===== src/rtl/decode_regread_stage.sv =====
// decode_regread_stage: RV32I OP/OP-IMM decode, register read and busy scoreboard ahead of the ALU.
// Owns the register file write port driven by writeback.
module decode_regread_stage #(
    parameter bit ENABLE_BYPASS = 1'b1
) (
    input  logic        clk,
    input  logic        rst_n,
    input  logic        in_valid,
    input  logic [31:0] in_instr,
    output logic        in_ready,
    output logic        out_valid,
    input  logic        out_ready,
    output logic [31:0] out_rs1,
    output logic [31:0] out_rs2,
    output logic [11:0] out_imm,
    output logic        out_imm_select,
    output logic [2:0]  out_funct3,
    output logic [6:0]  out_funct7,
    output logic [4:0]  out_rd,
    output logic        out_illegal,
    input  logic        wb_en,
    input  logic [4:0]  wb_rd,
    input  logic [31:0] wb_data
);
    logic [31:0] rf_q [32];
    logic [31:0] busy_q, busy_d, busy_eff;
    logic        valid_q, valid_d, ill_q, ill_d, imm_sel_q, imm_sel_d;
    logic [31:0] rs1_q, rs1_d, rs2_q, rs2_d;
    logic [11:0] imm_q, imm_d;
    logic [2:0]  f3_q, f3_d;
    logic [6:0]  f7_q, f7_d;
    logic [4:0]  rd_q, rd_d;
    logic [6:0]  opcode;
    logic [4:0]  rd, rs1, rs2;
    logic        is_op, is_imm, legal, hazard, accept, wb_hit;
    logic [31:0] rs1_val, rs2_val;

    assign opcode = in_instr[6:0];
    assign rd     = in_instr[11:7];
    assign rs1    = in_instr[19:15];
    assign rs2    = in_instr[24:20];
    assign is_op  = opcode == 7'h33;
    assign is_imm = opcode == 7'h13;
    assign legal  = is_op || is_imm;
    assign wb_hit = wb_en && wb_rd != 5'd0;

    // A register being written back this cycle is already free when bypassing.
    always_comb begin
        busy_eff = '0;
        for (int i = 0; i < 32; i++)
            busy_eff[i] = busy_q[i] && !(ENABLE_BYPASS && wb_en && wb_rd == 5'(i));
    end

    assign hazard   = legal && (busy_eff[rs1] || busy_eff[rd] || (is_op && busy_eff[rs2]));
    assign in_ready = rst_n && (!valid_q || out_ready) && !hazard;
    assign accept   = in_valid && in_ready;

    assign rs1_val = rs1 == 5'd0 ? 32'd0 :
                     (ENABLE_BYPASS && wb_en && wb_rd == rs1) ? wb_data : rf_q[rs1];
    assign rs2_val = rs2 == 5'd0 ? 32'd0 :
                     (ENABLE_BYPASS && wb_en && wb_rd == rs2) ? wb_data : rf_q[rs2];

    always_comb begin
        valid_d   = accept ? 1'b1 : (valid_q && !out_ready);
        ill_d     = accept ? !legal : ill_q;
        imm_sel_d = accept ? is_imm : imm_sel_q;
        rs1_d     = accept ? (legal ? rs1_val : 32'd0) : rs1_q;
        rs2_d     = accept ? (is_op ? rs2_val : 32'd0) : rs2_q;
        imm_d     = accept ? (is_imm ? in_instr[31:20] : 12'd0) : imm_q;
        f3_d      = accept ? in_instr[14:12] : f3_q;
        f7_d      = accept ? in_instr[31:25] : f7_q;
        rd_d      = accept ? (legal ? rd : 5'd0) : rd_q;
        busy_d    = busy_q;
        if (wb_hit)
            busy_d[wb_rd] = 1'b0;
        if (accept && legal && rd != 5'd0)
            busy_d[rd] = 1'b1;
    end

    always_ff @(posedge clk or negedge rst_n) begin
        if (!rst_n) begin
            valid_q   <= 1'b0;
            ill_q     <= 1'b0;
            imm_sel_q <= 1'b0;
            rs1_q     <= '0;
            rs2_q     <= '0;
            imm_q     <= '0;
            f3_q      <= '0;
            f7_q      <= '0;
            rd_q      <= '0;
            busy_q    <= '0;
        end else begin
            valid_q   <= valid_d;
            ill_q     <= ill_d;
            imm_sel_q <= imm_sel_d;
            rs1_q     <= rs1_d;
            rs2_q     <= rs2_d;
            imm_q     <= imm_d;
            f3_q      <= f3_d;
            f7_q      <= f7_d;
            rd_q      <= rd_d;
            busy_q    <= busy_d;
        end
    end

    always_ff @(posedge clk or negedge rst_n) begin
        if (!rst_n) begin
            for (int i = 0; i < 32; i++)
                rf_q[i] <= '0;
        end else if (wb_hit) begin
            rf_q[wb_rd] <= wb_data;
        end
    end

    assign out_valid      = valid_q;
    assign out_illegal    = ill_q;
    assign out_imm_select = imm_sel_q;
    assign out_rs1        = rs1_q;
    assign out_rs2        = rs2_q;
    assign out_imm        = imm_q;
    assign out_funct3     = f3_q;
    assign out_funct7     = f7_q;
    assign out_rd         = rd_q;
endmodule


===== config.mk =====
export PLATFORM = asap7
export DESIGN_NAME = decode_regread_stage
export DESIGN_NICKNAME = d
export VERILOG_FILES = /design/src/rtl/decode_regread_stage.sv
export SDC_FILE = /design/constraint.sdc
export NUM_CORES = 2
export LEC_CHECK = 0
export ABC_AREA = 1
export BUFFER_PORTS_ARGS = -buffer_cell BUFx2_ASAP7_75t_R
export CAP_MARGIN = 20
export CELL_PAD_IN_SITES_DETAIL_PLACEMENT = 2
export CELL_PAD_IN_SITES_GLOBAL_PLACEMENT = 2
export CORE_MARGIN = 1
export CORE_UTILIZATION = 47
export CORNER = BC
export CTS_CLUSTER_SIZE = 30
export DETAILED_ROUTE_END_ITERATION = 12
export PLACE_DENSITY_LB_ADDON = 0.1
export SYNTH_ARGS = -nofsm -noshare
export SYNTH_HDL_FRONTEND = slang
export SYNTH_SLANG_ARGS = --single-unit

===== constraint.sdc =====
# times in ps, capacitances in fF
create_clock -name clk -period 515 [get_ports clk]
set_input_delay 77.25 -clock clk [delete_from_list [all_inputs] [get_ports clk]]
set_output_delay 77.25 -clock clk [all_outputs]
set_load 1 [all_outputs]

==> results_dict.tcl <==
set metrics [dict create \
    worstSetupPathType "primary input to output port" \
    synthAdderAreaFrac 0 \
    placed_cells_incl_taps 8801 \
    hold-path-cell-count 3 \
    clock-root-buffer "BUFx16f_ASAP7_75t_R" \
    fin_cells 8926 \
    setup.worst_path.end_class "output port" \
    grt_pass1_wl_um 52800 \
    firstDrtPassIters 6 \
    clock_share_of_power 0.314 \
    finalSetupViolCount 0 \
    synthDominantCellAreaShare 0.416 \
    fin_worst_hold_slack_ps 16.6 \
    route.vias.total 84131 \
    yosysTopAreaCell "DFFASRHQNx1_ASAP7_75t_R" \
    yosys.cell_count.top_type "AO21x1_ASAP7_75t_R" \
    leakage_nw 494 \
    worst_slew_pin_slew_ps 351 \
    synth.avg_cell_area_um2 0.134 \
    placeableCoreArea_um2 2160 \
    violations "max-slew violations" \
    worst_skew_pair.late_latency_ps 82 \
    area_delta_synth_final_pct 7.95 \
    endpoint_required_time_on_the_critical_path_ps 438 \
    dominant_combinational_cell_family_by_area_after_synthesis "compound AO/OA/AOI/OAI gates" \
    timing.hold.worst.class "primary input to register" \
    vias_in_the_first_global_route 73139 \
    max_cap_violations 0 \
    ys_top_cells_by_area "DFFASRHQNx1_ASAP7_75t_R 42%, AO21x1_ASAP7_75t_R 15%, NOR2x1_ASAP7_75t_R 8.3%, BUFx2_ASAP7_75t_R 5.1%, OA21x2_ASAP7_75t_R 4.4%" \
    final.fill_count 14288 \
    timing.rr.end "out_rs1[10]" \
    hold_path_startpoint "in_instr[14]" \
    netlist-cell-type-count 40 \
    nets 8521 \
    p_comb_frac 0.279 \
    simple_gate_fraction_of_synth_area 0.153 \
    fin_setup_tns_ps 0 \
    die_area_um2 2360 \
    start_kind "primary input" \
    tritoncts.num_buffers 66 \
    relative_slew_margins -0.0962 \
    detail_route.wl_per_cell_um 4.32 \
    die-width_um 48.6 \
    path_clk_slew_ps 14 \
    first_iter_violations 2602 \
    ys_ff_latch 1117 \
    chipHeight_um 48.6 \
    ys_warn_count 1 \
    cts_tree "done" \
    final_layout_size_suffix_gt1_frac 0.138 \
    netSwitchingFraction 0.329 \
    finalClockSkew_ps 8.55 \
    routabilityCongestion 0.596 \
    dp_hpwl_um 23100 \
    synth_sequential_area_ratio 0.416 \
    critical_path.max_fanout 34 \
    final_core_utilization 0.509 \
    status "finished, violations left" \
    ctsLongestPathBuffers 3 \
    drc 0 \
    power.sequential.fraction 0.407 \
    ys_async_sr_fraction 1.00 \
    max_freq_ghz 2.01 \
    grt_max_degree 124 \
    synth_compound_gate_area_share 0.341 \
    placementRows 172 \
    number_of_buffers_inserted_by_port_buffering 168 \
    dominantRegCellSynth "DFFASRHQNx1_ASAP7_75t_R" \
    drt.antenna.violating_nets 0 \
    postRouteWirelength_um 38500 \
    groute.usage.overall 0.189 \
    synth.cells.most_frequent "1708 x AO21x1_ASAP7_75t_R, 1117 x DFFASRHQNx1_ASAP7_75t_R, 963 x NOR2x1_ASAP7_75t_R" \
    cts_num_sinks 1117 \
    period_minus_slack_ps 497 \
    postCtsSetupRepairBufs 0 \
    irDropWorstVdd_uv 4060 \
    power-per-cell-area_nw_per_um2 9400 \
    ioPinCount 169 \
    globalRouteOverflowTotal 0 \
    rsz0062_at_grt "false" \
    htree_levels 3 \
    cp.arrival_ps 419 \
    report.final.slew_viol_count 79 \
    final-hold-violation-count 0 \
    hold_endpoint "out_funct3[2]" \
    internal_mw 6.94 \
    placement.cell_area_um2 1060 \
    setup.reg_to_reg.worst_slack_ps 171 \
    diodes 0 \
    vias_per_cell 9.43 \
    netlist_instances 7605 \
    net-switching-power_mw 3.40 \
    post_synth_xor_area_fraction 0.00157 \
    design_area_um2 1100 \
    layout_worst_path_cycle_share 0.964 \
    initial_cell_density_of_the_core 0.472 \
    mappedNetlistArea_um2 1020 \
    length_in_cells_of_the_worst_reg_to_reg_path 14 \
    rr_startpoint "busy_q[8]" \
]
## cells in the final DEF, fill, tap and decap left out, drive strengths merged
master and instances:
OR3 7, NAND3 105, OAI21 232, NOR2 969, AOI221 86, AO22 45, AO221 271, AO32 22
BUF 493, OA21 436, OAI22 29, OR2 4, AOI211 11, AND2 35, OA221 1, AOI21 322
AND3 80, OA31 1, AO31 1, OA22 9, AOI22 41, OR4 12, TIEHI 1117, NOR3 12
INV 812, OA211 75, AND4 3, AO21 1708, NAND2 429, XNOR2 10, DFFASRHQN 1117
## kinds of logic after synthesis
group	after synthesis
AO/OA/AOI/OAI	3290
AND/OR/NAND/NOR	1656
buffers and inverters	1531
flip-flops	1117
XOR/XNOR	10
other	1
## cell type report
type                       instances  area (um2)  area share
multi-input combinational       4956         507       0.461
sequential                      1117         423       0.385
tie                             1117        48.9      0.0444
timing repair buffer             395        37.4      0.0340
inverter                         794        35.1      0.0319
clock buffer                      98        33.8      0.0308
tap                              431        12.6      0.0114
clock inverter                    18        1.69     0.00154
## power groups by stage
stage,Sequential [mW],Clock [mW],Combinational [mW]
global route,4.24,3.34,2.98
global placement,4.24,0,2.77
finish,4.20,3.25,2.88
floorplan,4.18,0,2.42
detailed placement,4.26,0,2.81
CTS,4.20,3.25,2.83
## routing by layer
metal / routed length, um / vias to the layer above / track usage
M4: 6510 / 490 / 0.0730
M6: 4 / 2 / 0
M7: 0 / - / 0
M2: 12800 / 49670 / 0.447
M3: 18500 / 7577 / 0.385
M1: - / 26384 / -
M5: 788 / 8 / 0.0250
## worst max-delay path by stage
| stage | to | start | depth (start not counted) |
|---|---|---|---|
| CTS | in_ready | in_instr[15] | 15 |
| floorplan | in_ready | wb_rd[4] | 16 |
| finish | in_ready | in_instr[15] | 15 |
| detailed placement | out_rs2[6] | in_instr[15] | 17 |
| global placement | out_rs2[3] | in_instr[15] | 17 |
| global route | in_ready | in_instr[15] | 15 |
## sequential cells by signal, summed over array words and instances (netlist names)
register,cells
out_rd,5
out_rs2,32
out_funct3,3
out_imm_select,1
out_illegal,1
out_valid,1
busy_q,31
rf_q,992
out_funct7,7
out_imm,12
out_rs1,32
## worst max-delay path: stages
cell and delay (ps):
BUFx5_ASAP7_75t_R 22, INVx6_ASAP7_75t_R 32, NOR2x2_ASAP7_75t_R 43, INVx2_ASAP7_75t_R 58, AOI21x1_ASAP7_75t_R 16, NOR2x1_ASAP7_75t_R 12, AOI21x1_ASAP7_75t_R 9, NAND2x1_ASAP7_75t_R 13
AOI21x1_ASAP7_75t_R 11, NOR2x1_ASAP7_75t_R 12, NOR2x1_ASAP7_75t_R 9, NAND2x1_ASAP7_75t_R 13, AOI21x1_ASAP7_75t_R 15, BUFx6f_ASAP7_75t_R 29, BUFx2_ASAP7_75t_R 23
## through the flow
stage / worst slack (ps) / power [mW]
final: 18.4 / 10.3
after global routing: 14.9 / 10.6
after CTS: 31.3 / 10.3
after detailed placement: 20.3 / 7.07
after global placement: 20.4 / 7.02
after floorplan: 132 / 6.60
## timing repair
action                                 in CTS  in global routing
hold buffers                                7                  0
resized for setup                           0                  0
endpoints found under the hold margin      17                  0
No activity file was read; power rests on OpenSTA's default activity.
